The PDK used here is ASAP7 with modified .lib files: the timing, capacitance and power values were changed, while the .lef, .gds and wire RC files are unchanged. All results below are for the modified .lib, and differ from what the original PDK gives.

$ cat config.mk
export PLATFORM = asap7
export DESIGN_NAME = stream_rr_arbiter
export DESIGN_NICKNAME = d
export VERILOG_FILES = /design/src/rtl/stream_rr_arbiter.sv
export SDC_FILE = /design/constraint.sdc
export NUM_CORES = 1
export LEC_CHECK = 0
export BUFFER_PORTS_ARGS = -buffer_cell BUFx2_ASAP7_75t_R
export CAP_MARGIN = 20
export CORE_MARGIN = 1
export CORE_UTILIZATION = 35
export CORNER = WC
export DETAILED_ROUTE_END_ITERATION = 8
export PLACE_DENSITY = 0.75
export SLEW_MARGIN = 40
export SYNTH_ARGS = -nofsm -noshare
export SYNTH_HDL_FRONTEND = slang
export SYNTH_SLANG_ARGS = --single-unit
export WC_NLDM_LIB_FILES = /design/modified/asap7sc7p5t_AO_RVT_SS_nldm_211120.lib /design/modified/asap7sc7p5t_INVBUF_RVT_SS_nldm_220122.lib /design/modified/asap7sc7p5t_OA_RVT_SS_nldm_211120.lib /design/modified/asap7sc7p5t_SIMPLE_RVT_SS_nldm_211120.lib /design/modified/asap7sc7p5t_SEQ_RVT_SS_nldm_220123.lib
$ cat constraint.sdc
# times in ps, capacitances in fF
create_clock -name clk -period 410 [get_ports clk]
set_input_delay 82 -clock clk [delete_from_list [all_inputs] [get_ports clk]]
set_output_delay 82 -clock clk [all_outputs]
set_load 1 [all_outputs]
$ cat src/rtl/stream_rr_arbiter.sv
`default_nettype none
// ============================================================================
// Module  : stream_rr_arbiter
// Brief   : Round-robin N_REQ:1 valid/ready stream arbiter with a registered
//           grant. Define STREAM_ARB_BURST_EN to hold a grant for up to
//           MAX_BURST beats before rotating.
// Revision: 1.0 - initial release
// ============================================================================
module stream_rr_arbiter #(
  parameter int N_REQ     = 4,
  parameter int DW        = 32,
  parameter int MAX_BURST = 4
) (
  input  logic                     clk,
  input  logic                     rst_n,
  input  logic [N_REQ-1:0]         s_valid,
  input  logic [N_REQ*DW-1:0]      s_data,
  output logic [N_REQ-1:0]         s_ready,
  output logic                     m_valid,
  output logic [DW-1:0]            m_data,
  input  logic                     m_ready,
  output logic [$clog2(N_REQ)-1:0] m_id
);

  localparam int IW = $clog2(N_REQ);

  typedef enum logic [0:0] {
    ST_IDLE  = 1'b0,
    ST_GRANT = 1'b1
  } state_t;

  state_t        r_state, w_state_nxt;
  logic [IW-1:0] r_gnt, w_gnt_nxt;
  logic [IW-1:0] r_ptr, w_ptr_nxt;
  logic [IW-1:0] w_gnt_inc, w_start, w_winner;
  logic          w_found, w_hs, w_keep;

  function automatic logic [IW-1:0] f_wrap(input logic [IW-1:0] base, input int ofs);
    int sum;
    sum = int'(base) + ofs;
    if (sum >= N_REQ) sum = sum - N_REQ;
    return sum[IW-1:0];
  endfunction

  assign w_gnt_inc = f_wrap(r_gnt, 1);
  assign w_start   = (r_state == ST_IDLE) ? r_ptr : w_gnt_inc;
  assign w_hs      = (r_state == ST_GRANT) & s_valid[r_gnt] & m_ready;

  // Scan downward so the index closest to w_start is the last to win.
  always_comb begin
    w_found  = 1'b0;
    w_winner = '0;
    for (int i = N_REQ - 1; i >= 0; i--) begin
      if (s_valid[f_wrap(w_start, i)]) begin
        w_found  = 1'b1;
        w_winner = f_wrap(w_start, i);
      end
    end
  end

`ifdef STREAM_ARB_BURST_EN
  localparam int BW = (MAX_BURST > 1) ? $clog2(MAX_BURST) : 1;

  logic [BW-1:0] r_burst_cnt, w_burst_nxt;

  assign w_keep = (r_burst_cnt < BW'(MAX_BURST - 1));

  always_comb begin
    w_burst_nxt = r_burst_cnt;
    if (w_hs) begin
      w_burst_nxt = w_keep ? r_burst_cnt + 1'b1 : '0;
    end else if (w_state_nxt == ST_IDLE) begin
      w_burst_nxt = '0;
    end
  end

  always_ff @(posedge clk or negedge rst_n) begin
    if (!rst_n) begin
      r_burst_cnt <= '0;
    end else begin
      r_burst_cnt <= w_burst_nxt;
    end
  end
`else
  assign w_keep = 1'b0;
`endif

  always_comb begin
    w_state_nxt = r_state;
    w_gnt_nxt   = r_gnt;
    w_ptr_nxt   = r_ptr;
    m_valid     = 1'b0;
    m_data      = '0;
    m_id        = '0;
    s_ready     = '0;
    case (r_state)
      ST_IDLE: begin
        if (w_found) begin
          w_state_nxt = ST_GRANT;
          w_gnt_nxt   = w_winner;
        end
      end
      ST_GRANT: begin
        m_valid          = s_valid[r_gnt];
        m_data           = s_data[r_gnt*DW +: DW];
        m_id             = r_gnt;
        s_ready[r_gnt]   = m_ready;
        if (!s_valid[r_gnt]) begin
          w_state_nxt = ST_IDLE;
        end else if (w_hs && !w_keep) begin
          // Search already started at gnt+1, so it wraps back to gnt if alone.
          w_ptr_nxt = w_gnt_inc;
          if (w_found) begin
            w_gnt_nxt = w_winner;
          end else begin
            w_state_nxt = ST_IDLE;
          end
        end
      end
      default: w_state_nxt = ST_IDLE;
    endcase
  end

  always_ff @(posedge clk or negedge rst_n) begin
    if (!rst_n) begin
      r_state <= ST_IDLE;
      r_gnt   <= '0;
      r_ptr   <= '0;
    end else begin
      r_state <= w_state_nxt;
      r_gnt   <= w_gnt_nxt;
      r_ptr   <= w_ptr_nxt;
    end
  end

endmodule
`default_nettype wire

$ cat asap7_excerpts/config.mk
# From asap7/config.mk (excerpt)
# A value set with ?= is a default, which the design's own settings replace.
export DONT_USE_CELLS          = *x1p*_ASAP7* *xp*_ASAP7*
export DONT_USE_CELLS          += SDF* ICG*
export IO_PLACER_H             ?= M4
export IO_PLACER_V             ?= M5
export MIN_ROUTING_LAYER       ?= M2
export MIN_CLK_ROUTING_LAYER   ?= M4
export MAX_ROUTING_LAYER       ?= M7
$ cat asap7_excerpts/tech.lef
# From asap7/lef/asap7_tech_1x_201209.lef (excerpt)
LAYER M1
  TYPE ROUTING ;
  DIRECTION VERTICAL ;
  PITCH 0.036 ;
  WIDTH 0.018 ;
END M1
LAYER M2
  TYPE ROUTING ;
  DIRECTION HORIZONTAL ;
  WIDTH 0.018 ;
  PITCH 0.045 0.036 ;
END M2
LAYER M3
  TYPE ROUTING ;
  DIRECTION VERTICAL ;
  PITCH 0.036 ;
  WIDTH 0.018 ;
END M3
LAYER M4
  TYPE ROUTING ;
  DIRECTION HORIZONTAL ;
  PITCH 0.048 ;
  WIDTH 0.024 ;
END M4
LAYER M5
  TYPE ROUTING ;
  DIRECTION VERTICAL ;
  PITCH 0.048 ;
  WIDTH 0.024 ;
END M5
LAYER M6
  TYPE ROUTING ;
  DIRECTION HORIZONTAL ;
  PITCH 0.064 ;
  WIDTH 0.032 ;
END M6
LAYER M7
  TYPE ROUTING ;
  DIRECTION VERTICAL ;
  PITCH 0.064 ;
  WIDTH 0.032 ;
  TYPE ROUTING ;
  DIRECTION VERTICAL ;
END M7
# From asap7/lef/asap7sc7p5t_28_R_1x_220121a.lef (excerpt)
SITE asap7sc7p5t
  CLASS CORE ;
  SIZE 0.054 BY 0.270 ;
END asap7sc7p5t
$ cat asap7_excerpts/setRC.tcl
# From asap7/setRC.tcl (excerpt)
# kohm/um and fF/um, for estimates until the routed wires are extracted.
set_layer_rc -layer M2 -resistance 4.62311E-02 -capacitance 1.84542E-01
set_layer_rc -layer M3 -resistance 3.63251E-02 -capacitance 1.53955E-01
set_layer_rc -layer M4 -resistance 2.03083E-02 -capacitance 1.89434E-01
set_layer_rc -layer M5 -resistance 1.93005E-02 -capacitance 1.71593E-01
set_layer_rc -layer M6 -resistance 1.18619E-02 -capacitance 1.76146E-01
set_layer_rc -layer M7 -resistance 1.25311E-02 -capacitance 1.47030E-01
set_wire_rc -signal -resistance 3.23151E-02 -capacitance 1.73323E-01
set_wire_rc -clock -resistance 5.13971E-02 -capacitance 1.44549E-01
$ cat asap7_excerpts/modified/cells.lib
/* modified .lib (not the original values) */
/* An excerpt, not the whole library; the values are the modified ones that the flow read. Cells:
   for some kinds of gate, the type with the most instances after synthesis of run 1. It also covers
   part of the worst setup path after layout of run 1. Delay tables are given for some arcs of that
   path, cut to the rows and columns near its slews and loads. Of an arc's conditions, only those
   that set its delay on the path are kept. The other tables are samples, cut to their first index
   points. Units and nominal conditions, the same in each file, are given once. Other cells,
   attributes and tables are omitted. */
/* /design/modified/asap7sc7p5t_AO_RVT_SS_nldm_211120.lib (modified) */
library (asap7sc7p5t_AO_RVT_SS_nldm_211120) {
  delay_model : table_lookup;
  capacitive_load_unit (1,ff);
  leakage_power_unit : "1pW";
  time_unit : "1ps";
  voltage_unit : "1V";
  nom_voltage : 0.63;
  lu_table_template (delay_template_7x7_x1) {
    variable_1 : input_net_transition;
    variable_2 : total_output_net_capacitance;
  }
  power_lut_template (power_template_7x7_x1) {
    variable_1 : input_transition_time;
    variable_2 : total_output_net_capacitance;
  }
  cell (AO21x1_ASAP7_75t_R) {
    area : 0.08748;
    leakage_power () {
      value : 1005.21;
    }
    pin (Y) {
      direction : output;
      function : "(A1 * A2) + (B)";
      timing () {
        related_pin : "B";
        timing_sense : positive_unate;
        timing_type : combinational;
        when : "(!A1 * A2)";
        cell_fall (delay_template_7x7_x1) {
          index_1 ("10, 20");
          index_2 ("0.72, 1.44, 2.88");
          values ( \
            "16.6038, 18.9608, 23.007", \
            "17.7994, 20.1622, 24.2085" \
          );
        }
      }
      internal_power () {
        related_pin : "B";
        when : "(!A1 * !A2)";
        rise_power (power_template_7x7_x1) {
          index_1 ("5, 10");
          index_2 ("0.72, 1.44");
          values ( \
            "0.0668796, 0.0690736", \
            "0.0649423, 0.0672212" \
          );
        }
      }
    }
    pin (A1) {
      direction : input;
      capacitance : 0.504216;
    }
    pin (A2) {
      direction : input;
      capacitance : 0.517687;
    }
    pin (B) {
      direction : input;
      capacitance : 0.518558;
    }
  }
}
/* /design/modified/asap7sc7p5t_INVBUF_RVT_SS_nldm_220122.lib (modified) */
library (asap7sc7p5t_INVBUF_RVT_SS_nldm_211120) {
  lu_table_template (delay_template_7x7_x1) {
    variable_1 : input_net_transition;
    variable_2 : total_output_net_capacitance;
  }
  cell (BUFx2_ASAP7_75t_R) {
    area : 0.0729;
    leakage_power () {
      value : 1395.57;
    }
    pin (Y) {
      direction : output;
      function : "A";
      timing () {
        related_pin : "A";
        timing_sense : positive_unate;
        timing_type : combinational;
        cell_fall (delay_template_7x7_x1) {
          index_1 ("5, 10, 20");
          index_2 ("1.44, 2.88, 5.76");
          values ( \
            "25.1981, 29.4269, 36.6156", \
            "26.7014, 30.9167, 38.1155", \
            "29.9921, 34.2224, 41.4116" \
          );
        }
      }
    }
    pin (A) {
      direction : input;
      capacitance : 0.612865;
    }
  }
  cell (BUFx6f_ASAP7_75t_R) {
    area : 0.1458;
    pin (Y) {
      direction : output;
      function : "A";
      timing () {
        related_pin : "A";
        timing_sense : positive_unate;
        timing_type : combinational;
        cell_fall (delay_template_7x7_x1) {
          index_1 ("10, 20, 40, 80");
          index_2 ("23.04, 46.08");
          values ( \
            "40.2508, 57.564", \
            "43.5283, 60.8621", \
            "49.7512, 67.0809", \
            "59.7184, 77.0583" \
          );
        }
      }
    }
    pin (A) {
      direction : input;
      capacitance : 1.35428;
    }
  }
  cell (INVx1_ASAP7_75t_R) {
    area : 0.04374;
    leakage_power () {
      value : 304.078;
    }
    pin (Y) {
      direction : output;
      function : "!A";
      timing () {
        related_pin : "A";
        timing_sense : negative_unate;
        timing_type : combinational;
        cell_rise (delay_template_7x7_x1) {
          index_1 ("5, 10");
          index_2 ("0.72, 1.44");
          values ( \
            "7.7501, 11.4062", \
            "9.13029, 12.8116" \
          );
        }
      }
    }
    pin (A) {
      direction : input;
      capacitance : 0.706095;
    }
  }
}
/* /design/modified/asap7sc7p5t_OA_RVT_SS_nldm_211120.lib (modified) */
library (asap7sc7p5t_OA_RVT_SS_nldm_211120) {
  lu_table_template (delay_template_7x7_x1) {
    variable_1 : input_net_transition;
    variable_2 : total_output_net_capacitance;
  }
  power_lut_template (power_template_7x7_x1) {
    variable_1 : input_transition_time;
    variable_2 : total_output_net_capacitance;
  }
  cell (OA211x2_ASAP7_75t_R) {
    area : 0.11664;
    leakage_power () {
      value : 1099.91;
    }
    pin (Y) {
      direction : output;
      function : "(A1 * B * C) + (A2 * B * C)";
      timing () {
        related_pin : "B";
        timing_sense : positive_unate;
        timing_type : combinational;
        when : "(A1 * A2 * C)";
        cell_fall (delay_template_7x7_x1) {
          index_1 ("10, 20, 40");
          index_2 ("1.44, 2.88");
          values ( \
            "34.2524, 38.1743", \
            "36.27, 40.1903", \
            "40.6954, 44.6131" \
          );
        }
      }
      internal_power () {
        related_pin : "C";
        when : "(!A1 * A2 * B)";
        rise_power (power_template_7x7_x1) {
          index_1 ("5, 10");
          index_2 ("1.44, 2.88");
          values ( \
            "0.131226, 0.134665", \
            "0.130609, 0.134058" \
          );
        }
      }
    }
    pin (A1) {
      direction : input;
      capacitance : 0.533971;
    }
    pin (A2) {
      direction : input;
      capacitance : 0.568056;
    }
    pin (B) {
      direction : input;
      capacitance : 0.430632;
    }
    pin (C) {
      direction : input;
      capacitance : 0.442684;
    }
  }
}
/* /design/modified/asap7sc7p5t_SIMPLE_RVT_SS_nldm_211120.lib (modified) */
library (asap7sc7p5t_SIMPLE_RVT_SS_nldm_211120) {
  lu_table_template (delay_template_7x7_x1) {
    variable_1 : input_net_transition;
    variable_2 : total_output_net_capacitance;
  }
  power_lut_template (power_template_7x7_x1) {
    variable_1 : input_transition_time;
    variable_2 : total_output_net_capacitance;
  }
  cell (AND2x2_ASAP7_75t_R) {
    area : 0.08748;
    leakage_power () {
      value : 1535.75;
    }
    pin (Y) {
      direction : output;
      function : "(A * B)";
      timing () {
        related_pin : "A";
        timing_sense : positive_unate;
        timing_type : combinational;
        cell_fall (delay_template_7x7_x1) {
          index_1 ("40, 80");
          index_2 ("1.44, 2.88");
          values ( \
            "33.0029, 36.6953", \
            "42.4634, 46.3389" \
          );
        }
      }
      internal_power () {
        related_pin : "B";
        rise_power (power_template_7x7_x1) {
          index_1 ("5, 10, 20");
          index_2 ("1.44, 2.88, 5.76");
          values ( \
            "0.0985821, 0.102878, 0.106692", \
            "0.0973765, 0.101387, 0.105306", \
            "0.0948553, 0.09857, 0.102271" \
          );
        }
      }
    }
    pin (A) {
      direction : input;
      capacitance : 0.630969;
    }
    pin (B) {
      direction : input;
      capacitance : 0.691447;
    }
  }
  cell (NAND2x1_ASAP7_75t_R) {
    area : 0.08748;
    leakage_power () {
      value : 632.338;
    }
    pin (Y) {
      direction : output;
      function : "(!A) + (!B)";
      timing () {
        related_pin : "A";
        timing_sense : negative_unate;
        timing_type : combinational;
        cell_rise (delay_template_7x7_x1) {
          index_1 ("5, 10, 20");
          index_2 ("0.72, 1.44");
          values ( \
            "8.45387, 11.1345", \
            "9.38246, 12.0861", \
            "11.3804, 14.0676" \
          );
        }
      }
    }
    pin (A) {
      direction : input;
      capacitance : 1.09138;
    }
    pin (B) {
      direction : input;
      capacitance : 1.09084;
    }
  }
  cell (NOR2x1_ASAP7_75t_R) {
    area : 0.08748;
    leakage_power () {
      value : 635.689;
    }
    pin (Y) {
      direction : output;
      function : "(!A * !B)";
      timing () {
        related_pin : "A";
        timing_sense : negative_unate;
        timing_type : combinational;
        cell_rise (delay_template_7x7_x1) {
          index_1 ("5, 10, 20");
          index_2 ("0.72, 1.44, 2.88");
          values ( \
            "7.25124, 9.6693, 14.4526", \
            "8.09994, 10.5359, 15.3389", \
            "9.56914, 12.0233, 16.8555" \
          );
        }
      }
    }
    pin (A) {
      direction : input;
      capacitance : 1.22227;
    }
    pin (B) {
      direction : input;
      capacitance : 1.24235;
    }
  }
  cell (OR2x2_ASAP7_75t_R) {
    area : 0.08748;
    leakage_power () {
      value : 1537.39;
    }
    pin (Y) {
      direction : output;
      function : "(A) + (B)";
      timing () {
        related_pin : "B";
        timing_sense : positive_unate;
        timing_type : combinational;
        cell_fall (delay_template_7x7_x1) {
          index_1 ("5, 10");
          index_2 ("1.44, 2.88, 5.76");
          values ( \
            "30.5602, 35.1407, 42.7192", \
            "31.6551, 36.2505, 43.827" \
          );
        }
      }
    }
    pin (A) {
      direction : input;
      capacitance : 0.624405;
    }
    pin (B) {
      direction : input;
      capacitance : 0.642604;
    }
  }
  cell (TIEHIx1_ASAP7_75t_R) {
    area : 0.04374;
    leakage_power () {
      value : 0.440123;
    }
    pin (H) {
      direction : output;
      function : "1";
    }
  }
  cell (XOR2x2_ASAP7_75t_R) {
    area : 0.16038;
    leakage_power () {
      value : 1579.93;
    }
    pin (Y) {
      direction : output;
      function : "(A * !B) + (!A * B)";
      timing () {
        related_pin : "A";
        timing_sense : positive_unate;
        timing_type : combinational;
        when : "!B";
        cell_rise (delay_template_7x7_x1) {
          index_1 ("5, 10, 20");
          index_2 ("1.44, 2.88");
          values ( \
            "29.8049, 35.3138", \
            "31.1191, 36.6163", \
            "33.383, 38.88" \
          );
        }
      }
    }
    pin (A) {
      direction : input;
      capacitance : 0.838782;
    }
    pin (B) {
      direction : input;
      capacitance : 0.892144;
    }
  }
}
/* /design/modified/asap7sc7p5t_SEQ_RVT_SS_nldm_220123.lib (modified) */
library (asap7sc7p5t_SEQ_RVT_SS_nldm_220123) {
  lu_table_template (delay_template_7x7) {
    variable_1 : input_net_transition;
    variable_2 : total_output_net_capacitance;
  }
  cell (DFFASRHQNx1_ASAP7_75t_R) {
    area : 0.37908;
    leakage_power () {
      value : 1601.76;
    }
    pin (QN) {
      direction : output;
      function : "IQN";
      timing () {
        related_pin : "CLK";
        timing_sense : non_unate;
        timing_type : rising_edge;
        cell_fall (delay_template_7x7) {
          index_1 ("20, 40");
          index_2 ("2.88, 5.76, 11.52");
          values ( \
            "56.9052, 67.5886, 84.5832", \
            "60.5004, 71.1766, 88.1894" \
          );
        }
      }
    }
    pin (CLK) {
      direction : input;
      capacitance : 0.507759;
    }
    pin (D) {
      direction : input;
      capacitance : 0.617539;
    }
    pin (RESETN) {
      direction : input;
      capacitance : 0.823709;
    }
    pin (SETN) {
      direction : input;
      capacitance : 1.2009;
    }
    ff (IQN,IQNN) {
      clear : "!SETN";
      clocked_on : "CLK";
      next_state : "!D";
      preset : "!RESETN";
    }
  }
}
# results with the modified .lib
# == Word-level counts from Yosys, hierarchy flattened ==
# Cells that the tools add are included.
# classes
n_div,0
mux,38
eq_ne,2
n_reduce_logical,3
bitwise,4
n_mul,0
magnitude_cmp,11
addsub,9
shift,1
# op_table
operator,count
128-bit by 8-bit variable part select with 32-bit output,1
32-bit two-way mux,1
2-bit two-way mux,14
2-bit by 3-bit < comparator with 1-bit output (second input constant),5
1-bit two-way mux,14
3-bit greater-or-equal comparator (second input constant),4
1-bit binary-select mux with 2-bit select,5
2-bit by 1-bit subtractor with 2-bit output (second input constant),5
2-bit by 1-bit adder with 3-bit output (second input constant),2
2-bit by 2-bit adder with 3-bit output (second input constant),2
4-bit AND,1
4-bit two-way mux,1
2-bit by 1-bit inequality test with 1-bit output (second input constant),2
2-bit case mux with 2 select lines,1
2-bit by 3-bit greater-or-equal comparator with 1-bit output (second input constant),1
3-bit AND reduction,1
1-bit AND,2
1-bit demux with 2-bit select,1
2-bit by 1-bit greater-or-equal comparator with 1-bit output (second input constant),1
1-bit case mux with 2 select lines,1
2-bit AND reduction,1
1-bit logical AND,1
1-bit NOT,1
# word_totals
ramBits,0
latch_bits,0
mem_bits_ro,0
regBits,5
n_memories,0

# == Longest topological paths before layout ==
# Gate-level depths: netlist of run 1.
# logic_depth
depth_word,17
depth_mapped,7
mapped_depth_nobuf,6

# == Least setup slack after synthesis of run 1 ==
# OpenSTA, ideal clock, no wires.
# synth_path
kind,reg2out
from,reg r_gnt[0]
to,out m_data[13]
path_slack_ps,84.8
arrival_ps,243.2
n_path_buf,3
path_stages_with_launch,7
path_cell_list,DFFASRHQNx1 -> BUFx6f -> BUFx3 -> BUFx3 -> AND2x2 -> AO21x1 -> OA211x2
# synth_between
elab_chain_cells,2
# synth_rtl
element,line,source
"start, declared",33,"logic [IW-1:0] r_gnt, w_gnt_nxt;"
"start signal, assigned",131,r_gnt <= w_gnt_nxt;
128-bit by 8-bit variable part select with 32-bit output,105,m_data = s_data[r_gnt*DW +: DW];
32-bit two-way mux,96,case (r_state)
"end, declared",20,"output logic [DW-1:0] m_data,"
# Every way passes these cells.

# == Final worst setup path of run 1 ==
# layout_path
from,reg r_gnt[0]
to,out m_data[12]
# Same word-level chain as after synthesis.

# == Cells and area after synthesis of run 1, for the excerpt's cell types ==
# synth_cells_by_type
cell_type,count,area_um2
AND2x2,68,5.949
AO21x1,68,5.949
OA211x2,36,4.199
OR2x2,34,2.974
BUFx2,21,1.531
INVx1,11,0.481
NAND2x1,7,0.612
DFFASRHQNx1,5,1.895
NOR2x1,5,0.437
XOR2x2,1,0.160
BUFx6f,1,0.146
TIEHIx1,1,0.044
types not in the excerpt (11),30,3.062
total,288,27.440

# == Cell delays on the worst setup path of the routed design of run 1 ==
# Extracted parasitics: loads include the wires, and delays are computed at the effective capacitance, not at the whole load.
# layout_launch
kind,reg2out
launch_clock_arrival_ps,50.7
# layout_path_arcs
cell_type,pins,edges,wire_delay_in_ps,input_slew_ps,fanout,load_fF,arc_delay_ps
DFFASRHQNx1,CLK->QN,rise->fall,0.0,21.8,4,4.31,62.5
BUFx6f,A->Y,fall->fall,0.1,39.8,40,29.45,47.0
AND2x2,A->Y,fall->fall,13.7,71.5,1,0.57,38.1
AO21x1,B->Y,fall->fall,0.0,10.5,1,0.74,16.7
OR2x2,B->Y,fall->fall,0.1,8.1,1,0.48,28.2
OA211x2,B->Y,fall->fall,0.0,11.9,1,0.75,32.7
BUFx2,A->Y,fall->fall,0.1,13.0,1,1.23,27.0
# layout_path_end
arrival_ps,317.2
t_required_ps,328.0
path_slack_ps,10.8

# results with the modified .lib
==> results of run 1 <==
-- final cells by class --
class / count / area share
multi-input combinational: 244 / 0.551
tap: 64 / 0.0448
tie: 5 / 0.00525
sequential: 5 / 0.0455
timing repair buffer: 184 / 0.331
clock buffer: 4 / 0.0102
inverter: 12 / 0.0130
-- per-layer routing --
layer  GRT usage  wire [um]
M2         0.200        314
M3         0.175        403
M4        0.0267        113
M5        0.0524         94
M6             0          0
M7             0          0
-- kinds of logic (layout without fill, tap and decap cells) --
family	Yosys count	count (layout)	synth area share
xor gates and xnor gates	1	1	0.00584
DFF	5	5	0.0691
other	1	5	0.00159
buffers and inverters	38	200	0.0935
AOI/OAI and AO/OA	115	115	0.418
and+or+nand+nor	128	128	0.412
-- critical path: stages, from the launching register on --
cell         delay [ps]
DFFASRHQNx1          62
BUFx6f               47
AND2x2               38
AO21x1               17
OR2x2                28
OA211x2              33
BUFx2                27
-- cell usage in the layout (no fill, tap or decap) --
| cell | count |
|---|---|
| AO21x1 | 68 |
| XOR2x2 | 1 |
| TIEHIx1 | 5 |
| NOR3x1 | 1 |
| BUFx3 | 4 |
| NAND2x1 | 7 |
| AND4x1 | 2 |
| INVx1 | 11 |
| AND3x1 | 5 |
| OR3x1 | 5 |
| DFFASRHQNx1 | 5 |
| NOR2x1 | 5 |
| OR4x1 | 1 |
| AO32x1 | 2 |
| INVx2 | 1 |
| AOI211x1 | 1 |
| AND2x2 | 68 |
| OA21x2 | 6 |
| AO221x1 | 2 |
| BUFx2 | 179 |
| BUFx10 | 1 |
| OA211x2 | 36 |
| BUFx6f | 4 |
| OR2x2 | 34 |
-- worst paths after layout --
path	to	slack [ps]	depth (start not counted)
setup / recovery	m_data[12]	11	6
hold / removal	r_gnt[1]$_DFFE_PN0P_	41	1
setup reg to reg	r_gnt[0]$_DFFE_PN0P_	97	7
hold reg to reg	r_ptr[0]$_DFFE_PN0P_	63	2
max in group asynchronous	r_state$_DFF_PN0_	357	1
min in group clk	r_ptr[0]$_DFFE_PN0P_	63	2
-- registers in the layout, summed over array words and instances, names as in the netlist --
signal	count
r_state	1
r_ptr	2
r_gnt	2
-- timing repair --
action / CTS / global route
setup endpoints to repair: 0 / 18
resized for setup: 0 / 2
hold buffers: 0 / 0
endpoints found under the hold margin: 0 / 0
-- power groups by stage --
stage          combinational [uW]  clock, uW  sequential [uW]
6_report                      412       13.0             26.5
5_1_grt                       435       13.7             27.2
4_1_cts                       415       13.1             26.1
3_5_place_dp                  413          0             26.3
3_3_place_gp                  410          0             25.8
2_1_floorplan                 334          0             23.2
-- metrics by stage --
step / setup WS, ps / area [um2] / hold WS (ps) / utilization / cells
after floorplan: 84.8 / 27.6 / 58.1 / - / 292
after global placement: 59.3 / 41.2 / 62.0 / 0.541 / 514
after detailed placement: 57.1 / 41.2 / 63.0 / 0.541 / 514
after CTS: 2.61 / 41.6 / 41.6 / 0.547 / 518
after global routing: 4.33 / 41.6 / 41.3 / 0.548 / 518
final: 10.8 / 41.6 / 40.9 / 0.548 / 518
-- cell usage after synthesis (all sizes together) --
master | n | area (um2)
AND2 | 68 | 5.95
AND3 | 5 | 0.437
AND4 | 2 | 0.204
AO21 | 68 | 5.95
AO221 | 2 | 0.292
AO32 | 2 | 0.233
AOI211 | 1 | 0.175
BUF | 26 | 2.03
DFFASRHQN | 5 | 1.90
INV | 12 | 0.539
NAND2 | 7 | 0.612
NOR2 | 5 | 0.437
NOR3 | 1 | 0.160
OA21 | 6 | 0.612
OA211 | 36 | 4.20
OR2 | 34 | 2.97
OR3 | 5 | 0.437
OR4 | 1 | 0.102
TIEHI | 1 | 0.0437
XOR2 | 1 | 0.160
==> impl_metrics.prom, run 1 <==
# TYPE chip_impl_metric gauge
chip_impl_metric{name="cts.clk_slew.worst_paths",unit="ps"} 22
chip_impl_metric{name="cp_data_required_time",unit="ps"} 328
chip_impl_info{name="hold_path.class",value="in2async"} 1
chip_impl_metric{name="power_switching",unit="uW"} 229
chip_impl_metric{name="ys_seq_elements",unit=""} 5
chip_impl_metric{name="routed_via_density",unit=""} 6.36
chip_impl_metric{name="dpl.hpwl",unit="um"} 769
chip_impl_info{name="tritoncts",value="built"} 1
chip_impl_metric{name="timing.fmax",unit="MHz"} 2510
chip_impl_metric{name="first_global_vias",unit=""} 3238
chip_impl_metric{name="pin_count_of_the_biggest_net_entering_global_routing",unit=""} 41
chip_impl_info{name="crit_start",value="r_gnt[0]$_DFFE_PN0P_"} 1
chip_impl_info{name="crit_path_start_kind",value="register"} 1
chip_impl_metric{name="global_route_wire_length_before_repair",unit="um"} 1480
chip_impl_metric{name="clkPwrFrac",unit=""} 0.029
chip_impl_metric{name="cell_internal_pwr",unit="uW"} 222
chip_impl_metric{name="switching_share",unit=""} 0.507
chip_impl_metric{name="setup_tns",unit="ps"} 0
chip_impl_info{name="regToRegStartpoint",value="r_gnt[0]$_DFFE_PN0P_"} 1
chip_impl_metric{name="starting_utilization_of_the_core_area",unit=""} 0.361
chip_impl_metric{name="fp.dieH",unit="um"} 10.9
chip_impl_metric{name="placementRows",unit=""} 32
chip_impl_metric{name="nets",unit=""} 590
chip_impl_metric{name="multi_input_area",unit="um2"} 22.9
chip_impl_metric{name="finalWeightedCongestion",unit=""} 0.562
chip_impl_metric{name="setup_viol",unit=""} 0
chip_impl_metric{name="max-cap-violations",unit=""} 0
chip_impl_metric{name="final-hold-violation-count",unit=""} 0
chip_impl_metric{name="insertedDiodeCount",unit=""} 0
chip_impl_info{name="worstSetupPathType",value="reg2out"} 1
chip_impl_metric{name="seq_area",unit="um2"} 1.90
chip_impl_metric{name="clkSinkCount",unit=""} 5
chip_impl_metric{name="final-max-slew-violation-count",unit=""} 0
chip_impl_metric{name="clkLatencyLatePin",unit="ps"} 51
chip_impl_metric{name="cts.htree.levels",unit=""} 1
chip_impl_metric{name="cts-buffers-inserted",unit=""} 3
chip_impl_metric{name="layout-area-overhead-vs-synth",unit="%"} 51.8
chip_impl_metric{name="share_comb_of_total_power",unit=""} 0.912
chip_impl_metric{name="timing.clock.skew",unit="ps"} 4.10
chip_impl_info{name="end_kind",value="output port"} 1
chip_impl_metric{name="drive_gt1_frac",unit=""} 0.736
chip_impl_metric{name="post-route-drc-count",unit=""} 0
chip_impl_metric{name="detail-route-antenna-nets",unit=""} 0
chip_impl_metric{name="netlist-cell-type-count",unit=""} 23
chip_impl_metric{name="io_pins",unit=""} 174
chip_impl_metric{name="detailedRoute.firstPassIterationCount",unit=""} 2
chip_impl_info{name="cts_root_buffer",value="BUFx2"} 1
chip_impl_metric{name="wl_per_cell",unit="um"} 1.79
chip_impl_metric{name="post_cts_setup_bufs",unit=""} 0
chip_impl_metric{name="core",unit="um2"} 76.0
chip_impl_metric{name="synth.avg_cell_area",unit="um2"} 0.0953
chip_impl_metric{name="number_of_warnings_reported_in_the_yosys_synthesis_log",unit=""} 1
chip_impl_metric{name="syn_inst",unit=""} 288
chip_impl_metric{name="cellPowerDensity",unit="nW/um2"} 10800
chip_impl_metric{name="dieWidth",unit="um"} 10.9
chip_impl_metric{name="cp_max_fo",unit=""} 40
chip_impl_metric{name="nFillCells",unit=""} 468
chip_impl_metric{name="seq_area_frac_synth",unit=""} 0.0691
chip_impl_metric{name="crit_arrival",unit="ps"} 317
chip_impl_metric{name="syn_area",unit="um2"} 27.4
chip_impl_metric{name="detail_route.iter0.violations",unit=""} 70
chip_impl_info{name="result_of_the_run",value="completed"} 1
chip_impl_metric{name="clock_tree.buffer_depth",unit=""} 2
chip_impl_metric{name="routed-via-count",unit=""} 3293
chip_impl_metric{name="maxSlewHeadroom",unit=""} 0.643
chip_impl_metric{name="fin_crit",unit="ps"} 399
chip_impl_metric{name="ir_worst_vdd",unit="uV"} 2790
chip_impl_metric{name="placement.io_buffers",unit=""} 173
chip_impl_metric{name="postRouteWirelength",unit="um"} 925
chip_impl_metric{name="finalCritPeriodShare",unit=""} 0.974
chip_impl_metric{name="seqPwrFrac",unit=""} 0.059
chip_impl_metric{name="dieArea",unit="um2"} 118
chip_impl_metric{name="grt.total_usage",unit=""} 0.0926
chip_impl_metric{name="max_slew.worst_pin.slew",unit="ps"} 114
chip_impl_metric{name="globalRoute.totalOverflow",unit=""} 0
chip_impl_metric{name="static-leakage-power",unit="uW"} 0.338
chip_impl_info{name="rsz_0062_raised_after_global_routing",value="no"} 1
chip_impl_metric{name="total_power",unit="uW"} 451
(Power assumes the default switching activity.)
==> run 2, diff against run 1 <==
--- a/config.mk
+++ b/config.mk
@@ -8,10 +8,10 @@
 export BUFFER_PORTS_ARGS = -buffer_cell BUFx2_ASAP7_75t_R
 export CAP_MARGIN = 20
 export CORE_MARGIN = 1
-export CORE_UTILIZATION = 35
+export CORE_UTILIZATION = 28
 export CORNER = WC
 export DETAILED_ROUTE_END_ITERATION = 8
-export PLACE_DENSITY = 0.75
+export PLACE_DENSITY = 0.63
 export SLEW_MARGIN = 40
 export SYNTH_ARGS = -nofsm -noshare
 export SYNTH_HDL_FRONTEND = slang
# results with the modified .lib
==> impl_metrics.prom, run 2 (synthesized netlist as in run 1, its figures left out) <==
# TYPE chip_impl_metric gauge
chip_impl_metric{name="dpl.hpwl",unit="um"} 771
chip_impl_metric{name="placementRows",unit=""} 36
chip_impl_metric{name="wl_per_cell",unit="um"} 1.77
chip_impl_metric{name="drive_gt1_frac",unit=""} 0.736
chip_impl_metric{name="pin_count_of_the_biggest_net_entering_global_routing",unit=""} 40
chip_impl_metric{name="clkLatencyLatePin",unit="ps"} 49
chip_impl_metric{name="nFillCells",unit=""} 555
chip_impl_metric{name="first_global_vias",unit=""} 3279
chip_impl_metric{name="globalRoute.totalOverflow",unit=""} 0
chip_impl_info{name="end_kind",value="output port"} 1
chip_impl_metric{name="cts.htree.levels",unit=""} 1
chip_impl_metric{name="timing.fmax",unit="MHz"} 2530
chip_impl_metric{name="setup_viol",unit=""} 0
chip_impl_info{name="hold_path.class",value="in2async"} 1
chip_impl_info{name="result_of_the_run",value="completed"} 1
chip_impl_info{name="crit_start",value="r_gnt[0]$_DFFE_PN0P_"} 1
chip_impl_info{name="biggest_registers_after_layout",value="r_gnt (2), r_ptr (2), r_state (1)"} 1
chip_impl_metric{name="final_cells",unit=""} 526
chip_impl_metric{name="crit_arrival",unit="ps"} 313
chip_impl_info{name="cts_root_buffer",value="BUFx2"} 1
chip_impl_metric{name="postRouteWirelength",unit="um"} 932
chip_impl_info{name="final_common_cell",value="BUFx2"} 1
chip_impl_metric{name="cp_data_required_time",unit="ps"} 328
chip_impl_metric{name="finalCritPeriodShare",unit=""} 0.965
chip_impl_metric{name="dieWidth",unit="um"} 11.9
chip_impl_metric{name="routed_via_density",unit=""} 6.08
chip_impl_metric{name="static-leakage-power",unit="uW"} 0.333
chip_impl_metric{name="hold_buffers",unit=""} 0
chip_impl_metric{name="clkSinkCount",unit=""} 5
chip_impl_metric{name="setup_tns",unit="ps"} 0
chip_impl_metric{name="detailedRoute.firstPassIterationCount",unit=""} 3
chip_impl_metric{name="timing.clock.skew",unit="ps"} 2.64
chip_impl_metric{name="cellPowerDensity",unit="nW/um2"} 10700
chip_impl_metric{name="placement.io_buffers",unit=""} 173
chip_impl_metric{name="max-cap-violations",unit=""} 0
chip_impl_metric{name="dieArea",unit="um2"} 142
chip_impl_metric{name="core",unit="um2"} 95.5
chip_impl_metric{name="final-hold-violation-count",unit=""} 0
chip_impl_metric{name="nets",unit=""} 590
chip_impl_metric{name="ir_worst_vdd",unit="uV"} 2820
chip_impl_metric{name="cts.clk_slew.worst_paths",unit="ps"} 18
chip_impl_metric{name="fin_crit",unit="ps"} 395
chip_impl_metric{name="cp_max_fo",unit=""} 22
chip_impl_metric{name="detail_route.iter0.violations",unit=""} 88
chip_impl_metric{name="final-max-slew-violation-count",unit=""} 0
chip_impl_metric{name="clock_tree.buffer_depth",unit=""} 2
chip_impl_metric{name="insertedDiodeCount",unit=""} 0
chip_impl_metric{name="finalWeightedCongestion",unit=""} 0.541
chip_impl_metric{name="post-route-drc-count",unit=""} 0
chip_impl_metric{name="max_slew.worst_pin.slew",unit="ps"} 154
chip_impl_metric{name="fin_worst_hold_slack",unit="ps"} 43.6
chip_impl_metric{name="route.layer.m2.wl",unit="um"} 307
chip_impl_info{name="crit_path_start_kind",value="register"} 1
chip_impl_metric{name="cts-buffers-inserted",unit=""} 3
chip_impl_metric{name="layout-area-overhead-vs-synth",unit="%"} 51.6
chip_impl_metric{name="fp.dieH",unit="um"} 11.9
chip_impl_metric{name="grt.total_usage",unit=""} 0.0772
chip_impl_metric{name="detail-route-antenna-nets",unit=""} 0
chip_impl_info{name="tritoncts",value="built"} 1
chip_impl_info{name="rsz_0062_raised_after_global_routing",value="no"} 1
chip_impl_metric{name="placed_cells_incl_taps",unit=""} 522
chip_impl_metric{name="maxSlewHeadroom",unit=""} 0.519
chip_impl_metric{name="io_pins",unit=""} 174
chip_impl_metric{name="global_route_wire_length_before_repair",unit="um"} 1430
chip_impl_metric{name="starting_utilization_of_the_core_area",unit=""} 0.287
chip_impl_metric{name="m4WireLength",unit="um"} 122
chip_impl_metric{name="post_cts_setup_bufs",unit=""} 0
chip_impl_info{name="worstSetupPathType",value="reg2out"} 1
chip_impl_metric{name="routed-via-count",unit=""} 3200
chip_impl_info{name="regToRegStartpoint",value="r_gnt[0]$_DFFE_PN0P_"} 1
chip_impl_metric{name="wl_m3",unit="um"} 383
chip_impl_info{name="layout_common_cells",value="BUFx2 (181), AND2x2 (68), AO21x1 (68)"} 1
run 2: worst max-delay path, cell delays in order, from the launching register on:
cell and delay (ps):
DFFASRHQNx1 61, BUFx3 57, AND2x2 36, AO21x1 16, OR2x2 28, OA211x2 33, BUFx2 29
run 2: cell type report:
| class | instances | area (um2) | area share |
|---|---|---|---|
| flip-flops and latches | 5 | 1.90 | 0.0456 |
| repair buffers | 184 | 13.6 | 0.328 |
| clock buffers | 4 | 0.292 | 0.00701 |
| multi-input cells | 244 | 22.9 | 0.551 |
| well taps | 72 | 2.10 | 0.0505 |
| inverters | 12 | 0.539 | 0.0130 |
| tie cells | 5 | 0.219 | 0.00526 |
run 2: worst paths after layout:
path,to,slack (ps),cells past startpoint
setup / recovery,m_data[15],15,6
hold / removal,r_ptr[1]$_DFFE_PN0P_,44,1
setup reg to reg,r_gnt[0]$_DFFE_PN0P_,94,7
hold reg to reg,r_ptr[0]$_DFFE_PN0P_,63,2
max in group asynchronous,r_gnt[0]$_DFFE_PN0P_,356,1
min in group clk,r_ptr[0]$_DFFE_PN0P_,63,2
run 2: metal layers:
metal	track usage	share of wire	vias up
M1	-	-	1328
M6	0	0	0
M2	0.160	0.33	1527
M7	0	0	-
M3	0.146	0.41	236
M4	0.0283	0.13	109
M5	0.0461	0.13	0
run 2: repair_timing:
item	CTS	global route
endpoints found under the hold margin	0	0
resized for setup	0	1
setup endpoints to repair	0	9
run 2: report_power, final:
group	total [uW]	switching, uW	internal (uW)
sequential	22.0	6.59	15.4
clock	9.07	5.11	3.96
combinational	413	214	199
run 2: per-stage QoR:
step	total power [uW]	setup WS, ps	cell area [um2]	utilization
after floorplan	357	84.8	27.6	-
after global placement	437	57.6	41.3	0.432
after detailed placement	440	55.3	41.3	0.432
after CTS	450	2.40	41.6	0.435
after global routing	472	3.68	41.6	0.436
final	444	14.5	41.6	0.436
==> run 3, diff against run 2 <==
--- a/config.mk
+++ b/config.mk
@@ -5,13 +5,13 @@
 export SDC_FILE = /design/constraint.sdc
 export NUM_CORES = 1
 export LEC_CHECK = 0
-export BUFFER_PORTS_ARGS = -buffer_cell BUFx2_ASAP7_75t_R
 export CAP_MARGIN = 20
 export CORE_MARGIN = 1
 export CORE_UTILIZATION = 28
 export CORNER = WC
 export DETAILED_ROUTE_END_ITERATION = 8
-export PLACE_DENSITY = 0.63
+export DONT_BUFFER_PORTS = 1
+export PLACE_DENSITY = 0.47
 export SLEW_MARGIN = 40
 export SYNTH_ARGS = -nofsm -noshare
 export SYNTH_HDL_FRONTEND = slang
==> constraint.sdc (replaced) <==
# times in ps, capacitances in fF
create_clock -name clk -period 400 [get_ports clk]
set_input_delay 80 -clock clk [delete_from_list [all_inputs] [get_ports clk]]
set_output_delay 80 -clock clk [all_outputs]
set_load 1 [all_outputs]
# results with the modified .lib
==> impl_metrics.prom, run 3 (synthesized netlist as in run 1, its figures left out) <==
# TYPE chip_impl_metric gauge
chip_impl_metric{name="cts-buffers-inserted",unit=""} 3
chip_impl_info{name="worstSetupPathType",value="reg2out"} 1
chip_impl_metric{name="core",unit="um2"} 95.5
chip_impl_metric{name="clock_tree.buffer_depth",unit=""} 2
chip_impl_metric{name="placement.io_buffers",unit=""} 0
chip_impl_metric{name="setup_viol",unit=""} 0
chip_impl_metric{name="max-cap-violations",unit=""} 0
chip_impl_metric{name="final-hold-violation-count",unit=""} 0
chip_impl_metric{name="detailedRoute.firstPassIterationCount",unit=""} 2
chip_impl_metric{name="finalWorstSetupSlack",unit="ps"} 19.9
chip_impl_info{name="layout_common_cells",value="AND2x2 (68), AO21x1 (68), OA211x2 (36)"} 1
chip_impl_info{name="crit_start",value="r_gnt[0]$_DFFE_PN0P_"} 1
chip_impl_metric{name="cp_data_required_time",unit="ps"} 320
chip_impl_metric{name="final_util",unit=""} 0.304
chip_impl_metric{name="postCtsResizedCells",unit=""} 0
chip_impl_metric{name="max_slew.worst_pin.slew",unit="ps"} 125
chip_impl_info{name="tritoncts",value="built"} 1
chip_impl_metric{name="layout-area-overhead-vs-synth",unit="%"} 5.95
chip_impl_metric{name="grt.total_usage",unit=""} 0.0652
chip_impl_info{name="biggest_registers_after_layout",value="r_gnt (2), r_ptr (2), r_state (1)"} 1
chip_impl_info{name="crit_path_start_kind",value="register"} 1
chip_impl_info{name="end_kind",value="output port"} 1
chip_impl_metric{name="insertedDiodeCount",unit=""} 0
chip_impl_info{name="rsz_0062_raised_after_global_routing",value="no"} 1
chip_impl_metric{name="clkLatencyLatePin",unit="ps"} 50
chip_impl_metric{name="cts.htree.levels",unit=""} 1
chip_impl_metric{name="setup_tns",unit="ps"} 0
chip_impl_metric{name="finalCritPeriodShare",unit=""} 0.950
chip_impl_metric{name="timing.clock.skew",unit="ps"} 3.58
chip_impl_metric{name="pin_count_of_the_biggest_net_entering_global_routing",unit=""} 41
chip_impl_metric{name="placed_cell_area",unit="um2"} 28.8
chip_impl_metric{name="crit_arrival",unit="ps"} 300
chip_impl_metric{name="post-route-cell-area",unit="um2"} 29.1
chip_impl_metric{name="detail_route.iter0.violations",unit=""} 65
chip_impl_metric{name="ir_worst_vdd",unit="uV"} 3130
chip_impl_metric{name="io_pins",unit=""} 174
chip_impl_metric{name="dpl.hpwl",unit="um"} 682
chip_impl_metric{name="final-max-slew-violation-count",unit=""} 0
chip_impl_metric{name="cellPowerDensity",unit="nW/um2"} 13900
chip_impl_metric{name="wl_per_cell",unit="um"} 2.37
chip_impl_info{name="regToRegStartpoint",value="r_gnt[0]$_DFFE_PN0P_"} 1
chip_impl_metric{name="pre_cts_ws",unit="ps"} 65.2
chip_impl_info{name="result_of_the_run",value="completed"} 1
chip_impl_metric{name="timing.fmax",unit="MHz"} 2630
chip_impl_metric{name="fin_worst_hold_slack",unit="ps"} 12.2
chip_impl_metric{name="detail-route-antenna-nets",unit=""} 0
chip_impl_metric{name="routed-via-count",unit=""} 2575
chip_impl_metric{name="maxSlewHeadroom",unit=""} 0.608
chip_impl_metric{name="global_route_wire_length_before_repair",unit="um"} 1200
chip_impl_metric{name="starting_utilization_of_the_core_area",unit=""} 0.287
chip_impl_metric{name="hold_buffers",unit=""} 0
chip_impl_metric{name="fin_crit",unit="ps"} 380
chip_impl_metric{name="finalWeightedCongestion",unit=""} 0.537
chip_impl_metric{name="first_global_vias",unit=""} 2541
chip_impl_metric{name="nets",unit=""} 415
chip_impl_metric{name="clkSinkCount",unit=""} 5
chip_impl_metric{name="dieArea",unit="um2"} 142
chip_impl_metric{name="postRouteWirelength",unit="um"} 832
chip_impl_metric{name="static-leakage-power",unit="uW"} 0.205
chip_impl_metric{name="post-route-drc-count",unit=""} 0
chip_impl_metric{name="drive_gt1_frac",unit=""} 0.570
chip_impl_metric{name="cp_max_fo",unit=""} 40
chip_impl_metric{name="routed_via_density",unit=""} 7.34
chip_impl_info{name="hold_path.class",value="in2async"} 1
chip_impl_metric{name="placementRows",unit=""} 36
chip_impl_metric{name="post_cts_setup_bufs",unit=""} 0
chip_impl_metric{name="fp.dieH",unit="um"} 11.9
chip_impl_metric{name="cts.clk_slew.worst_paths",unit="ps"} 20
chip_impl_metric{name="globalRoute.totalOverflow",unit=""} 0
chip_impl_info{name="cts_root_buffer",value="BUFx2"} 1
chip_impl_metric{name="timing.reg2reg.worst_path_depth",unit=""} 7
chip_impl_metric{name="dieWidth",unit="um"} 11.9
==> run 3: worst paths after layout <==
path | endpoint | slack (ps)
min in group clk | r_gnt[1]$_DFFE_PN0P_ | 59
worst min register to register | r_ptr[0]$_DFFE_PN0P_ | 64
worst max-delay path | m_data[18] | 20
max in group asynchronous | r_gnt[0]$_DFFE_PN0P_ | 375
worst min-delay path | r_state$_DFF_PN0_ | 12
worst max register to register | r_gnt[0]$_DFFE_PN0P_ | 66
==> run 3: critical path, stage by stage, from the launching register on <==
cell         delay, ps
DFFASRHQNx1         58
BUFx4f              56
AND2x2              42
AO21x1              18
OR2x2               28
OA211x2             34
==> run 3: final cells by class <==
cell class	instances	area, um2
multi-input combinational	244	22.9
sequential	5	1.90
clock buffer	4	0.292
timing repair buffer	9	1.09
tap	72	2.10
inverter	12	0.539
tie	5	0.219
fill	507	66.5
==> run 3: per-stage QoR <==
stage / instances / total power [uW]
after floorplan: 292 / 366
after global placement: 347 / 397
after detailed placement: 347 / 400
after CTS: 351 / 410
after global routing: 351 / 429
final: 351 / 405
==> run 3: per-layer routing <==
layer,vias to the layer above,share of wire,track usage,wire [um]
M6,0,0,0,0
M1,978,-,-,-
M2,1255,0.32,0.139,268
M3,249,0.37,0.114,311
M5,0,0.11,0.0317,90
M7,-,0,0,0
M4,93,0.19,0.0382,162
==> run 3: power breakdown <==
| group | leakage [uW] | switching [uW] | total [uW] | internal [uW] |
|---|---|---|---|---|
| Sequential | 0.00508 | 8.80 | 24.6 | 15.8 |
| Combinational | 0.197 | 196 | 371 | 174 |
| Clock | 0.00279 | 5.56 | 9.62 | 4.06 |
| Total | 0.205 | 211 | 405 | 194 |
